<file path="src/rtl/vslc_pkg.sv">
// Shared definitions for the Very Simple Logic Controller (VSLC).
// Purpose : opcode encoding, stack geometry and instruction field
//           positions, plus small stack helper functions.
// Ports   : none (package).
// Option  : VSLC_EDGE_EN enables the rising-edge load (LDR) in the core.
package vslc_pkg;

    localparam int STACK_DEPTH = 16;
    localparam int OPC_MSB     = 7;
    localparam int OPC_LSB     = 4;
    localparam int ARG_W       = 3;

    typedef enum logic [3:0] {
        OP_NOP  = 4'h0,
        OP_LD   = 4'h1,
        OP_LDO  = 4'h2,
        OP_ST   = 4'h3,
        OP_SET  = 4'h4,
        OP_RST  = 4'h5,
        OP_AND  = 4'h6,
        OP_OR   = 4'h7,
        OP_XOR  = 4'h8,
        OP_NOT  = 4'h9,
        OP_DUP  = 4'hA,
        OP_DROP = 4'hB,
        OP_SWAP = 4'hC,
        OP_PUSH = 4'hD,
        OP_LDR  = 4'hE,
        OP_CLR  = 4'hF
    } opcode_e;

    // Push v on top; the deepest entry falls off silently.
    function automatic logic [STACK_DEPTH-1:0] stk_push(
        input logic [STACK_DEPTH-1:0] s,
        input logic                   v
    );
        return {s[STACK_DEPTH-2:0], v};
    endfunction

    // Pop the top entry; zeros shift in from the bottom.
    function automatic logic [STACK_DEPTH-1:0] stk_pop(
        input logic [STACK_DEPTH-1:0] s
    );
        return {1'b0, s[STACK_DEPTH-1:1]};
    endfunction

endpackage

</file>
<file path="src/rtl/vslc_if.sv">
// Pin bundle of the VSLC Tiny Tapeout project.
// Purpose : groups enable, instruction, field inputs and output pins.
// Signals : ena, ui_in[7:0] (instruction), uio_in[7:0] (field inputs X),
//           uo_out[7:0] (coils Y), uio_out[7:0], uio_oe[7:0] (tied 0).
// Modports: master (drives instruction side), slave (the controller).
interface vslc_if;
    logic       ena;
    logic [7:0] ui_in;
    logic [7:0] uio_in;
    logic [7:0] uo_out;
    logic [7:0] uio_out;
    logic [7:0] uio_oe;

    modport master (
        output ena, ui_in, uio_in,
        input  uo_out, uio_out, uio_oe
    );

    modport slave (
        input  ena, ui_in, uio_in,
        output uo_out, uio_out, uio_oe
    );
endinterface

</file>
<file path="src/rtl/vslc_core.sv">
// VSLC core.
// Purpose : splits the instruction byte into fields, keeps the optional
//           edge register P and instantiates the execution unit as exec.
// Ports   : clk, rst_n (async active-low), ena, ui_in (instruction),
//           uio_in (field inputs X), uo_out (registered coils Y).
// Option  : VSLC_EDGE_EN adds P (previous X) for rising-edge loads.
module vslc_core
    import vslc_pkg::*;
(
    input  logic       clk,
    input  logic       rst_n,
    input  logic       ena,
    input  logic [7:0] ui_in,
    input  logic [7:0] uio_in,
    output logic [7:0] uo_out
);

    opcode_e          opcode_s;
    logic [ARG_W-1:0] arg_s;
    logic [7:0]       rise_s;
    logic             unused_ui_s;

    assign opcode_s    = opcode_e'(ui_in[OPC_MSB:OPC_LSB]);
    assign arg_s       = ui_in[ARG_W-1:0];
    assign unused_ui_s = ui_in[3];

`ifdef VSLC_EDGE_EN
    logic [7:0] p_r;

    // Previous-X register; like all other state it holds on NOP or ena=0.
    always_ff @(posedge clk or negedge rst_n) begin
        if (!rst_n) begin
            p_r <= 8'h00;
        end else if (ena && (opcode_s != OP_NOP)) begin
            p_r <= uio_in;
        end else begin
            p_r <= p_r;
        end
    end

    assign rise_s = uio_in & ~p_r;
`else
    assign rise_s = 8'h00;
`endif

    vslc_exec exec (
        .clk    (clk),
        .rst_n  (rst_n),
        .ena    (ena),
        .opcode (opcode_s),
        .arg    (arg_s),
        .x      (uio_in),
        .rise_x (rise_s),
        .y      (uo_out)
    );

endmodule

</file>
<file path="src/rtl/vslc_exec.sv">
// VSLC execution unit.
// Purpose : holds the 16-deep 1-bit stack, decodes one instruction per
//           enabled clock and updates the latched coil register.
// Ports   : clk, rst_n (async active-low), ena, opcode, arg (bit index a),
//           x (field inputs), rise_x (X & ~P, used only with VSLC_EDGE_EN),
//           y (registered coils).
// Option  : VSLC_EDGE_EN -- opcode LDR pushes rise_x[a]; otherwise NOP.
module vslc_exec
    import vslc_pkg::*;
(
    input  logic             clk,
    input  logic             rst_n,
    input  logic             ena,
    input  opcode_e          opcode,
    input  logic [ARG_W-1:0] arg,
    input  logic [7:0]       x,
    input  logic [7:0]       rise_x,
    output logic [7:0]       y
);

    logic [STACK_DEPTH-1:0] stack;
    logic [STACK_DEPTH-1:0] stack_nxt_s;
    logic [7:0]             y_r;
    logic [7:0]             y_nxt_s;
    logic                   tos;
    logic                   nos;
    logic                   hos;

    assign tos = stack[0];
    assign nos = stack[1];
    assign hos = stack[2];
    assign y   = y_r;

`ifndef VSLC_EDGE_EN
    logic unused_rise_s;
    assign unused_rise_s = |rise_x;
`endif

    // Instruction decode: next stack and next coil values.
    always_comb begin
        stack_nxt_s = stack;
        y_nxt_s     = y_r;
        case (opcode)
            OP_NOP:  stack_nxt_s = stack;
            OP_LD:   stack_nxt_s = stk_push(stack, x[arg]);
            // Y is registered, so an LDO right after an ST sees the new bit.
            OP_LDO:  stack_nxt_s = stk_push(stack, y_r[arg]);
            OP_ST:   y_nxt_s[arg] = tos;
            OP_SET: begin
                if (tos) begin
                    y_nxt_s[arg] = 1'b1;
                end else begin
                    y_nxt_s[arg] = y_r[arg];
                end
            end
            OP_RST: begin
                if (tos) begin
                    y_nxt_s[arg] = 1'b0;
                end else begin
                    y_nxt_s[arg] = y_r[arg];
                end
            end
            // Binary ops consume tos and nos, leaving the result on top.
            OP_AND:  stack_nxt_s = {1'b0, stack[STACK_DEPTH-1:3], hos, tos & nos};
            OP_OR:   stack_nxt_s = {1'b0, stack[STACK_DEPTH-1:3], hos, tos | nos};
            OP_XOR:  stack_nxt_s = {1'b0, stack[STACK_DEPTH-1:3], hos, tos ^ nos};
            OP_NOT:  stack_nxt_s = {stack[STACK_DEPTH-1:1], ~tos};
            OP_DUP:  stack_nxt_s = stk_push(stack, tos);
            OP_DROP: stack_nxt_s = stk_pop(stack);
            OP_SWAP: stack_nxt_s = {stack[STACK_DEPTH-1:2], tos, nos};
            OP_PUSH: stack_nxt_s = stk_push(stack, arg[0]);
`ifdef VSLC_EDGE_EN
            OP_LDR:  stack_nxt_s = stk_push(stack, rise_x[arg]);
`else
            OP_LDR:  stack_nxt_s = stack;
`endif
            OP_CLR:  stack_nxt_s = {STACK_DEPTH{1'b0}};
            default: begin
                stack_nxt_s = stack;
                y_nxt_s     = y_r;
            end
        endcase
    end

    // Stack and coil registers; hold whenever ena is low.
    always_ff @(posedge clk or negedge rst_n) begin
        if (!rst_n) begin
            stack <= {STACK_DEPTH{1'b0}};
            y_r   <= 8'h00;
        end else if (ena) begin
            stack <= stack_nxt_s;
            y_r   <= y_nxt_s;
        end else begin
            stack <= stack;
            y_r   <= y_r;
        end
    end

endmodule

</file>
<file path="src/rtl/jimktrains_vslc.sv">
// Tiny Tapeout wrapper for the Very Simple Logic Controller.
// Purpose : ties the bidirectional pins to permanent inputs and hosts the
//           core as instance core.
// Ports   : clk, rst_n (async active-low), bus (vslc_if.slave: ena, ui_in,
//           uio_in, uo_out, uio_out, uio_oe).
// Option  : VSLC_EDGE_EN enables the rising-edge load instruction.
module jimktrains_vslc (
    input  logic    clk,
    input  logic    rst_n,
    vslc_if.slave   bus
);

    assign bus.uio_out = 8'h00;
    assign bus.uio_oe  = 8'h00;

    vslc_core core (
        .clk    (clk),
        .rst_n  (rst_n),
        .ena    (bus.ena),
        .ui_in  (bus.ui_in),
        .uio_in (bus.uio_in),
        .uo_out (bus.uo_out)
    );

endmodule

</file>
<file path="src/flat_wrapper.sv">
// flat-port wrapper written by rule: the top's interface ports become plain ports
module jimktrains_vslc_flat 
  (clk, rst_n, bus_ena, bus_ui_in, bus_uio_in, bus_uo_out, bus_uio_out, bus_uio_oe);
  vslc_if bus_i ();
  input  logic clk;
  input  logic rst_n;
  input wire logic [$bits(bus_i.ena)-1:0] bus_ena;
  input wire logic [$bits(bus_i.ui_in)-1:0] bus_ui_in;
  input wire logic [$bits(bus_i.uio_in)-1:0] bus_uio_in;
  output wire logic [$bits(bus_i.uo_out)-1:0] bus_uo_out;
  output wire logic [$bits(bus_i.uio_out)-1:0] bus_uio_out;
  output wire logic [$bits(bus_i.uio_oe)-1:0] bus_uio_oe;
  assign bus_i.ena = bus_ena;
  assign bus_i.ui_in = bus_ui_in;
  assign bus_i.uio_in = bus_uio_in;
  assign bus_uo_out = bus_i.uo_out;
  assign bus_uio_out = bus_i.uio_out;
  assign bus_uio_oe = bus_i.uio_oe;
  jimktrains_vslc u_core (.clk(clk), .rst_n(rst_n), .bus(bus_i));
endmodule
</file>
<file path="config.mk">
export PLATFORM = asap7
export DESIGN_NAME = jimktrains_vslc_flat
export DESIGN_NICKNAME = d
export VERILOG_FILES = /design/src/rtl/vslc_pkg.sv /design/src/rtl/vslc_if.sv /design/src/rtl/vslc_core.sv /design/src/rtl/vslc_exec.sv /design/src/rtl/jimktrains_vslc.sv /design/src/flat_wrapper.sv
export SDC_FILE = /design/constraint.sdc
export NUM_CORES = 1
export LEC_CHECK = 0
export BUFFER_PORTS_ARGS = -buffer_cell BUFx2_ASAP7_75t_R
export CAP_MARGIN = 20
export CORE_ASPECT_RATIO = 2
export CORE_UTILIZATION = 40
export CORNER = TC
export CTS_BUF_LIST = BUFx4_ASAP7_75t_R
export DETAILED_ROUTE_END_ITERATION = 7
export PLACE_DENSITY = 0.59
export SYNTH_ARGS = -nofsm -noshare
export SYNTH_HDL_FRONTEND = slang
export SYNTH_SLANG_ARGS = --single-unit
</file>
<file path="constraint.sdc">
# times in ps, capacitances in fF
create_clock -name clk -period 660 [get_ports clk]
set_input_delay 33 -clock clk [delete_from_list [all_inputs] [get_ports clk]]
set_output_delay 33 -clock clk [all_outputs]
set_load 2 [all_outputs]
</file>
==> results.yml, run 1 <==
global_routing:
  grt_max_degree: 25
  grt-ovfl-total: 0
  grt_pass1_wl_um: 865
  grt_use_total_pct: 5.925
  grt_pass1_vias: 1965
setup_path:
  r2r_end: "u_core.core.exec.y[3]"
  cpLargestDelayFamily: "flip-flops"
  cp.required_ps: 711
  crit_slowest_cell: "DFFASRHQNx1"
  r2r_cells: 6
  startpoint_type: "flop"
  cp_max_fo: 9
  reg2reg_slack_ps: 365
  worstReg2RegStart: "u_core.core.exec.stack[0]"
  arrival_ps: 346
  worst-path-buf-inv: 1
  cp-end-kind: "flop"
  path_cells: "INVx1, AND5x1, AO21x1, AO31x2, AND3x1, AOI21x1"
  crit_type: "flop to flop"
  critPathMaxStageDelay_ps: 98
cells_and_area:
  layout-drive-gt1-share_pct: 33.08
  finalNetCount: 283
  synthToLayoutAreaGrowth_pct: 12.43
  n_antenna_cell: 0
  fill_cells: 386
  post-route-util_pct: 46.16
clock_tree:
  cts_tree: "done"
  post-cts-setup-buffer-count: 0
  clk_path_buf_depth: 2
  insertion_delay_ps: 55
  clockRootBuffer: "BUFx4"
  cts-resized-gates: 0
  path_clk_slew_ps: 27
  cts_inserted_buffers: 3
  cts_max_level: 1
  cts.sinks: 24
place:
  dp_hpwl_um: 400.8
  gp_congestion: 0.4919
  io_buffer_count: 25
timing:
  final-max-slew-violation-count: 0
  hold_viol: 0
  rsz0062_at_grt: "false"
  holdWs_ps: 6.051
  tightestPinTransition_ps: 146.8
  setup_viol: 0
  min_period_over_period_pct: 44.69
  fin_skew_ps: 3.178
  fmax_mhz: 3390
  tns_ps: 0
  relSlewSlack_pct: 54.14
  min_period_ps: 295.0
synthesis:
  ys_seq_area_share_pct: 31.40
  yosys.cell_types.count: 42
  synth_cells: 224
  ys_async_sr_fraction_pct: 100.0
  synth-seq-cells: 24
  netlist_area_um2: 28.97
  syn_avg_cell_area_um2: 0.1293
  synth_ff_type: "DFFASRHQNx1"
  yosys_warnings: 1
routing:
  dr.pass1.iters: 2
  viasPerCell: 6.063
  wl_m2_um: 199
  drt_iter0_drc: 69
  routedWlPerCell_um: 1.533
  dr_wl_m4_um: 30
  wl_m3_um: 271
  via_count: 2128
  routed_wirelength_um: 538
  drc: 0
  ant_nets: 0
pwr:
  total_power_mw: 0.1456
  cellLeakagePower_nw: 20.84
  ir_drop_v: 0.0008833
  powerDensity_mw_per_mm2: 4471
die:
  fp.dieH_um: 14.03
  dieArea_um2: 112.5
  fp.coreArea_um2: 70.57
  io_pins: 43
  initial_core_util_pct: 41.05
  chipWidth_um: 8.017
  rows: 44
worst_hold_path:
  hold_class: "input port to asynchronous set/reset pin"
run:
  max_cap_violations: 0
status:
  status: "complete, no violations"
-- synth_stat cells, types with 3 or more instances --
cell type / number / area [um2]
BUFx2: 17 / 1.239
NAND2x1: 11 / 0.9623
DFFASRHQNx1: 24 / 9.098
OAI21x1: 3 / 0.3499
BUFx6f: 5 / 0.7290
AOI21x1: 26 / 3.033
BUFx3: 3 / 0.2624
OA211x2: 17 / 1.983
OR2x2: 13 / 1.137
AND2x2: 7 / 0.6124
NOR2x1: 12 / 1.050
AND5x1: 4 / 0.4666
AO21x1: 16 / 1.400
OA21x2: 7 / 0.7144
AND3x1: 8 / 0.6998
OR3x1: 7 / 0.6124
INVx1: 13 / 0.5686
-- stage by stage --
step / cells / cell area, um2 / setup WS [ps]
floorplan: 262 / 30.63 / 417.8
global placement: 346 / 32.12 / 331.0
detailed placement: 346 / 32.12 / 327.7
CTS: 351 / 32.57 / 367.3
global route: 351 / 32.57 / 357.9
finish: 351 / 32.57 / 365.0
-- logic make-up after synthesis --
logic type                synth area share [%]
xor gates and xnor gates                 1.158
other                                   0.3020
buffers and inverters                    12.98
DFF                                      31.40
AOI/OAI and AO/OA                        31.40
and+or+nand+nor                          22.75
-- area by class of cell --
type	count	area [um2]	share of cell area, %
Multi-Input combinational cell	152	16.02	49.19
Tap cell	88	2.566	7.878
Timing Repair Buffer	26	1.895	5.819
Sequential cell	24	9.098	27.93
Tie cell	40	1.750	5.372
Inverter	17	0.8602	2.641
Clock buffer	3	0.3062	0.9400
Clock inverter	1	0.07290	0.2238
-- sequential cells by signal (all words and copies together), names as in the netlist --
signal	count
u_core.core.exec.stack	16
u_core.core.exec.y	8
-- what timing repair did --
action / CTS / global route
endpoints found under the hold margin: 24 / 0
setup endpoints to repair: 0 / 0
hold buffers: 1 / 0
-- power by group --
part / leakage (nW) / total [mW] / switching, mW / internal [mW]
Sequential: 4.53 / 0.0687 / 0.0130 / 0.0557
Combinational: 15.9 / 0.0543 / 0.0285 / 0.0257
Clock: 0.435 / 0.0227 / 0.0137 / 0.00894
-- routing by layer --
layer	track usage (%)	vias up	part of all wire, %
M7	0	-	0
M6	0	0	0
M5	3.310	0	6.7
M4	1.085	36	5.6
M3	11.94	109	50
M2	12.60	1174	37
M1	-	809	-
-- cells in the final DEF, fill, tap and decap left out --
master,netlist,layout
AO22x1,2,2
NAND2x2,1,1
NAND2x1,11,11
OR2x2,13,13
TIEHIx1,1,24
OR5x1,1,1
AO31x2,1,1
AO221x2,1,1
OR4x2,2,2
BUFx2,17,26
DFFASRHQNx1,24,24
AOI22x1,1,1
OAI22x1,2,2
AOI21x1,26,26
OAI21x1,3,3
AO211x2,1,1
INVx1,13,13
AND2x2,7,7
AND2x4,1,1
AOI211x1,1,1
AND4x1,1,1
OA21x2,7,7
AO21x1,16,16
TIELOx1,1,16
AO32x1,1,1
INVx3,1,2
NOR2x1,12,12
AND3x2,1,1
AND5x1,4,4
INVx5,1,1
XNOR2x2,1,1
XOR2x1,1,1
AND3x1,8,8
OA211x2,17,17
INVx2,2,2
BUFx4,0,3
OR4x1,2,2
OR3x1,7,7
-- worst max path at each step --
stage / startpoint / to / depth (start not counted)
4_1_cts: u_core.core.exec.stack[0] / u_core.core.exec.y[6] / 6
3_3_place_gp: bus_ui_in[6] / u_core.core.exec.stack[15] / 7
5_1_grt: u_core.core.exec.stack[0] / u_core.core.exec.y[3] / 6
2_1_floorplan: u_core.core.exec.stack[0] / u_core.core.exec.y[0] / 7
6_report: u_core.core.exec.stack[0] / u_core.core.exec.y[3] / 6
3_5_place_dp: bus_ui_in[6] / u_core.core.exec.stack[15] / 7
Power figures use the tool's default switching activity.
==> run 2, diff against run 1 <==
- clock period: 660 -> 290 ps (I/O delays scaled with it)
==> run 2 against run 1 <==
Non-clock buffer count up 7. Clock-buffer cell count stayed put. Global-route usage up 0.069 points. Sequential cell count stayed put. Sequential share of layout area fell by 0.49 points. Highest routed layer unchanged. Hold slack got worse by 4.5 ps. First-iteration DRC count up 30%. Design area up 1.8%. Maximum frequency rose by 23%. Routed wire length decreased by 0.19%. Cell count up 2.0%. Via count did not move.
==> results.yml, run 2 (synthesis results as in run 1) <==
timing:
  fin_skew_ps: 2.671
  tns_ps: 0
  setup_viol: 0
  min_period_over_period_pct: 82.82
  hold_viol: 0
  fmax_mhz: 4164
  rsz0062_at_grt: "false"
  holdWs_ps: 1.575
  min_period_ps: 240.2
  relSlewSlack_pct: 59.93
  tightestPinTransition_ps: 128.2
  final-max-slew-violation-count: 0
setup_path:
  worstReg2RegStart: "u_core.core.exec.stack[0]"
  cp-end-kind: "flop"
  r2r_end: "u_core.core.exec.y[4]"
  arrival_ps: 292
  startpoint_type: "flop"
  critPathMaxStageDelay_ps: 65
  reg2reg_slack_ps: 50
  cp.required_ps: 342
  path_cells: "INVx1, AND5x1, AO21x1, AO31x2, AND3x1, AOI21x1"
  critPathCapture: "u_core.core.exec.y[4]"
  crit_slowest_cell: "DFFASRHQNx1"
  crit_type: "flop to flop"
  startpoint: "u_core.core.exec.stack[0]"
  r2r_cells: 6
  cp_max_fo: 7
cells_and_area:
  finalNetCount: 290
  largest_register_ffs: 16
  mostFrequentLayoutCells: "BUFx2 (28), AOI21x1 (26), DFFASRHQNx1 (24), TIEHIx1 (24), OA211x2 (17)"
  final-seq-area_um2: 9.098
  final_common_cell: "BUFx2"
  multi_input_area_um2: 16.02
  synthToLayoutAreaGrowth_pct: 14.45
  fill_cells: 401
  layout-drive-gt1-share_pct: 34.81
  fin_area_um2: 33.15
  top_register: "u_core.core.exec.stack"
  final_cells: 358
  n_antenna_cell: 0
routing:
  ant_nets: 0
  routed_wirelength_um: 537
  routedWlPerCell_um: 1.500
  via_count: 2128
  viasPerCell: 5.944
  drt_iter0_drc: 90
  drc: 0
  dr.pass1.iters: 4
pwr:
  p_comb_share_pct: 38.6
  powerDensity_mw_per_mm2: 10120
  clkPwrFrac_pct: 15.7
  p_switching_mw: 0.1270
  pwr-share-seq_pct: 45.7
  p_int_mw: 0.2085
  swShare_pct: 37.86
  cellLeakagePower_nw: 21.52
  ir_drop_v: 0.002085
clock_tree:
  cts_tree: "done"
  post-cts-setup-buffer-count: 0
  cts_inserted_buffers: 3
  clockRootBuffer: "BUFx4"
  cts-resized-gates: 0
  insertion_delay_ps: 55
  clk_path_buf_depth: 2
  cts.sinks: 24
  path_clk_slew_ps: 27
  cts_max_level: 1
worst_hold_path:
  hold_class: "input port to asynchronous set/reset pin"
status:
  status: "complete, no violations"
die:
  dieArea_um2: 112.5
  fp.coreArea_um2: 70.57
  fp.dieH_um: 14.03
  rows: 44
  initial_core_util_pct: 41.05
  chipWidth_um: 8.017
  io_pins: 43
global_routing:
  grt_pass1_vias: 2001
  grt_pass1_wl_um: 884
  grt-ovfl-total: 0
  grt_use_total_pct: 5.994
  grt_max_degree: 25
run:
  max_cap_violations: 0
place:
  io_buffer_count: 25
  gp_congestion: 0.5047
  placed_area_um2: 32.56
  place_inst: 351
  dp_hpwl_um: 407.9
run 2: layout make-up:
cell class / count / share of cell area (%)
Inverter: 17 / 2.595
Clock inverter: 1 / 0.2199
Timing Repair Buffer: 33 / 7.476
Tie cell: 40 / 5.277
Sequential cell: 24 / 27.44
Clock buffer: 3 / 0.9235
Tap cell: 88 / 7.740
Multi-Input combinational cell: 152 / 48.33
run 2: worst max-delay path, delay by kind of cell, from the launching register on:
family                 cells  cell delay, ps
DFF                        1              65
buffers and inverters      1              31
AOI/OAI and AO/OA          3              64
and+or+nand+nor            2              76
run 2: worst min path at each step:
stage | from | to | depth (start not counted)
5_1_grt | bus_ui_in[4] | u_core.core.exec.y[2] | 3
3_5_place_dp | rst_n | u_core.core.exec.y[1] | 1
6_report | rst_n | u_core.core.exec.y[1] | 3
4_1_cts | bus_ui_in[4] | u_core.core.exec.y[2] | 3
3_3_place_gp | rst_n | u_core.core.exec.y[1] | 1
2_1_floorplan | rst_n | u_core.core.exec.stack[0] | 0
run 2: per-layer routing:
metal,routed length [um],global-route usage [%],vias up
M1,-,-,822
M2,209,12.85,1171
M3,263,11.72,99
M4,26,1.121,36
M5,38,3.686,0
M6,0,0,0
M7,0,0,-
run 2: power groups by stage:
stage / Sequential [mW] / Clock [mW] / Combinational (mW)
finish: 0.153 / 0.0525 / 0.130
global route: 0.156 / 0.0564 / 0.137
CTS: 0.154 / 0.0539 / 0.131
detailed placement: 0.157 / 0 / 0.129
global placement: 0.156 / 0 / 0.128
floorplan: 0.152 / 0 / 0.114
run 2: what timing repair did:
| item | in CTS | in global routing |
|---|---|---|
| hold buffers | 3 | 0 |
| setup endpoints to repair | 0 | 0 |
| hold endpoints to repair | 25 | 0 |
run 2: stage by stage:
step / power (mW) / util, % / setup WS, ps
floorplan: 0.2663 / - / 47.75
global placement: 0.2848 / 46.14 / 13.73
finish: 0.3355 / 46.98 / 49.82
global route: 0.3491 / 46.98 / 41.09
CTS: 0.3381 / 46.98 / 49.37
detailed placement: 0.2861 / 46.14 / 11.97
==> run 3, diff against run 2 <==
- ABC_AREA: unset -> 1
- PLACE_DENSITY: 0.59 -> 0.6
- clock period: 290 -> 220 ps (I/O delays scaled with it)
==> run 3 against run 2 <==
The run now ends with negative hold slack, negative setup slack unresolved. Maximum frequency rose by 8.7%. Non-clock buffer count rose by 61. Combinational power rose by 150%. Hold slack got worse by 1.6 ps. Setup slack got worse by 51 ps. Clock-buffer cell count did not move. Die area rose by 19%. Sequential cell count did not move. Synthesized cell count rose by 39%. Cell count rose by 44%. Critical path depth rose by 1. Sequential share of layout area fell by 7.8 points. Critical endpoint is now u_core.core.exec.y[2]. Largest power group is now combinational logic. Highest routed layer unchanged.
==> results.yml, run 3 <==
status:
  status: "complete, but fails checks"
  violations: "negative hold slack, negative setup slack"
die:
  initial_core_util_pct: 40.68
  fp.dieH_um: 15.37
  rows: 49
  dieArea_um2: 133.5
  io_pins: 43
  chipWidth_um: 8.684
  fp.coreArea_um2: 87.87
cells_and_area:
  synthToLayoutAreaGrowth_pct: 29.77
  finalNetCount: 439
  mostFrequentLayoutCells: "NOR2x1 (65), BUFx3 (60), NAND2x1 (46), INVx1 (35), BUFx2 (29)"
  final_common_cell: "NOR2x1"
  top_register: "u_core.core.exec.stack"
  fin_area_um2: 46.39
  layout-drive-gt1-share_pct: 31.74
  post-route-util_pct: 52.80
  n_antenna_cell: 0
  largest_register_ffs: 16
synthesis:
  synth_cells: 311
  synthTopCellsByCount: "NOR2x1 (66), NAND2x1 (48), INVx1 (37), AOI21x1 (24), DFFASRHQNx1 (24)"
  synth.area.top_cells: "DFFASRHQNx1 (25%), NOR2x1 (16%), NAND2x1 (12%)"
  yosys.cell_types.count: 30
  yosys_warnings: 1
  syn_avg_cell_area_um2: 0.1150
  synth-seq-cells: 24
  netlist_area_um2: 35.75
  yosys.area.top_type: "DFFASRHQNx1"
  ys_async_sr_fraction_pct: 100.0
  synth.most_common_cell: "NOR2x1"
  yosysTopAreaCellShare_pct: 25.45
  synth_ff_type: "DFFASRHQNx1"
  ys_seq_area_share_pct: 25.45
routing:
  dr.pass1.iters: 4
  via_count: 2612
  drt_iter0_drc: 19
  drc: 0
  highest_layer: "M5"
  viasPerCell: 5.052
  dr_wl_m4_um: 34
  routedWlPerCell_um: 1.466
  ant_nets: 0
  wl_m2_um: 206
  routed_wirelength_um: 758
  wl_m3_um: 486
pwr:
  p_int_mw: 0.3332
  clkPwrFrac_pct: 11.6
  ir_drop_v: 0.003079
  cellLeakagePower_nw: 34.37
  p_switching_mw: 0.2621
  total_power_mw: 0.5953
  p_comb_share_pct: 54.1
  pwr-share-seq_pct: 34.3
  powerDensity_mw_per_mm2: 12830
  swShare_pct: 44.02
timing:
  tightestPinTransition_ps: 111.7
  min_period_ps: 220.9
  final-max-slew-violation-count: 0
  relSlewSlack_pct: 65.10
  fin_skew_ps: 2.359
  rsz0062_at_grt: "true"
  fmax_mhz: 4528
  min_period_over_period_pct: 100.4
  setup_viol: 1
  holdWs_ps: -0.06883
  hold_viol: 1
  worst_slack_ps: -0.8616
  tns_ps: -0.8616
clock_tree:
  path_clk_slew_ps: 27
  cts.sinks: 24
  cts_inserted_buffers: 3
  cts_tree: "done"
  insertion_delay_ps: 55
  cts_max_level: 1
  clockRootBuffer: "BUFx4"
  clk_path_buf_depth: 2
global_routing:
  grt_pass1_wl_mm: 1.232
  grt-ovfl-total: 0
  grt_max_degree: 25
  grt_pass1_vias: 2765
  grt_use_total_pct: 7.445
setup_path:
  cp.required_ps: 259
  path_cells: "AND2x2, NOR3x1, NOR2x1, NAND3x1, BUFx3, OAI21x1, AOI21x1"
  cp-end-kind: "flop"
  crit_type: "flop to flop"
  startpoint_type: "flop"
  cp_max_fo: 2
  crit_slowest_cell: "DFFASRHQNx1"
  critPathMaxStageDelay_ps: 65
  arrival_ps: 260
worst_hold_path:
  hold_class: "input port to asynchronous set/reset pin"
place:
  placed_area_um2: 45.37
  gp_congestion: 0.5460
  dp_hpwl_um: 657.3
  io_buffer_count: 25
run:
  max_cap_violations: 0
run 3: cell types whose count changed after synthesis, sizes merged, moves of 5 or more:
cell / previous run / this run
NOR2: 12 / 70
NAND2: 12 / 52
INV: 17 / 42
OAI21: 3 / 23
OA211: 17 / 1
AO21: 16 / 4
OR2: 13 / 1
NOR3: 0 / 7
NAND3: 0 / 5
run 3: path summary, 6_finish.rpt:
path / cells past startpoint / startpoint / end / slack [ps]
worst min-delay path: 3 / rst_n / u_core.core.exec.stack[4] / -0.07
worst max register to register: 7 / u_core.core.exec.y[7] / u_core.core.exec.y[2] / -0.9
worst min register to register: 3 / u_core.core.exec.y[3] / u_core.core.exec.y[3] / 73
min in group clk: 5 / bus_ena / u_core.core.exec.stack[1] / 9
max in group asynchronous: 3 / rst_n / u_core.core.exec.stack[0] / 194
worst max-delay path: 7 / u_core.core.exec.y[7] / u_core.core.exec.y[2] / -0.9
run 3: stage by stage:
step,setup slack (ps),std cells
floorplan,-15.55,349
global route,-8.288,517
finish,-0.8616,517
detailed placement,-18.38,505
global placement,-16.16,505
CTS,-3.868,515
run 3: kinds of logic after synthesis:
logic type / synth area share (%)
other: 0.2447
flip-flops: 25.45
AND/OR/NAND/NOR: 42.29
AO/OA/AOI/OAI: 19.09
buffers and inverters: 12.93
run 3: power groups by stage:
stage               combinational, mW  sequential [mW]  clock [mW]
finish                          0.322            0.204      0.0692
global route                    0.340            0.207      0.0740
CTS                             0.320            0.205      0.0705
detailed placement              0.315            0.208           0
global placement                0.313            0.208           0
floorplan                       0.245            0.200           0
run 3: critical path, delay by kind of cell, from the launching register on:
family	cells	cell delay (ps)
AO/OA/AOI/OAI	2	23
AND/OR/NAND/NOR	4	92
flip-flops	1	65
buffers and inverters	1	25
run 3: cell type report:
type / count / area, um2
fillers: 560 / 41.48
multi-input cells: 215 / 22.18
flip-flops and latches: 24 / 9.098
repair buffers: 94 / 8.092
well taps: 98 / 2.858
inverters: 42 / 2.056
tie cells: 40 / 1.750
clock buffers: 3 / 0.3062
clock inverters: 1 / 0.05832
run 3: timing repair:
item / 4_1_cts / 5_1_grt
pin swaps: 4 / 3
setup buffers: 2 / 2
hold buffers: 4 / 0
hold endpoints to repair: 26 / 0
cloned: 0 / 0
setup endpoints to repair: 8 / 9
resized for setup: 1 / 0
run 3: metal layers:
layer | up-vias | global-route usage [%]
M7 | - | 0
M2 | 1384 | 10.58
M1 | 1121 | -
M3 | 79 | 20.36
M4 | 28 | 1.499
M6 | 0 | 0
M5 | 0 | 2.803
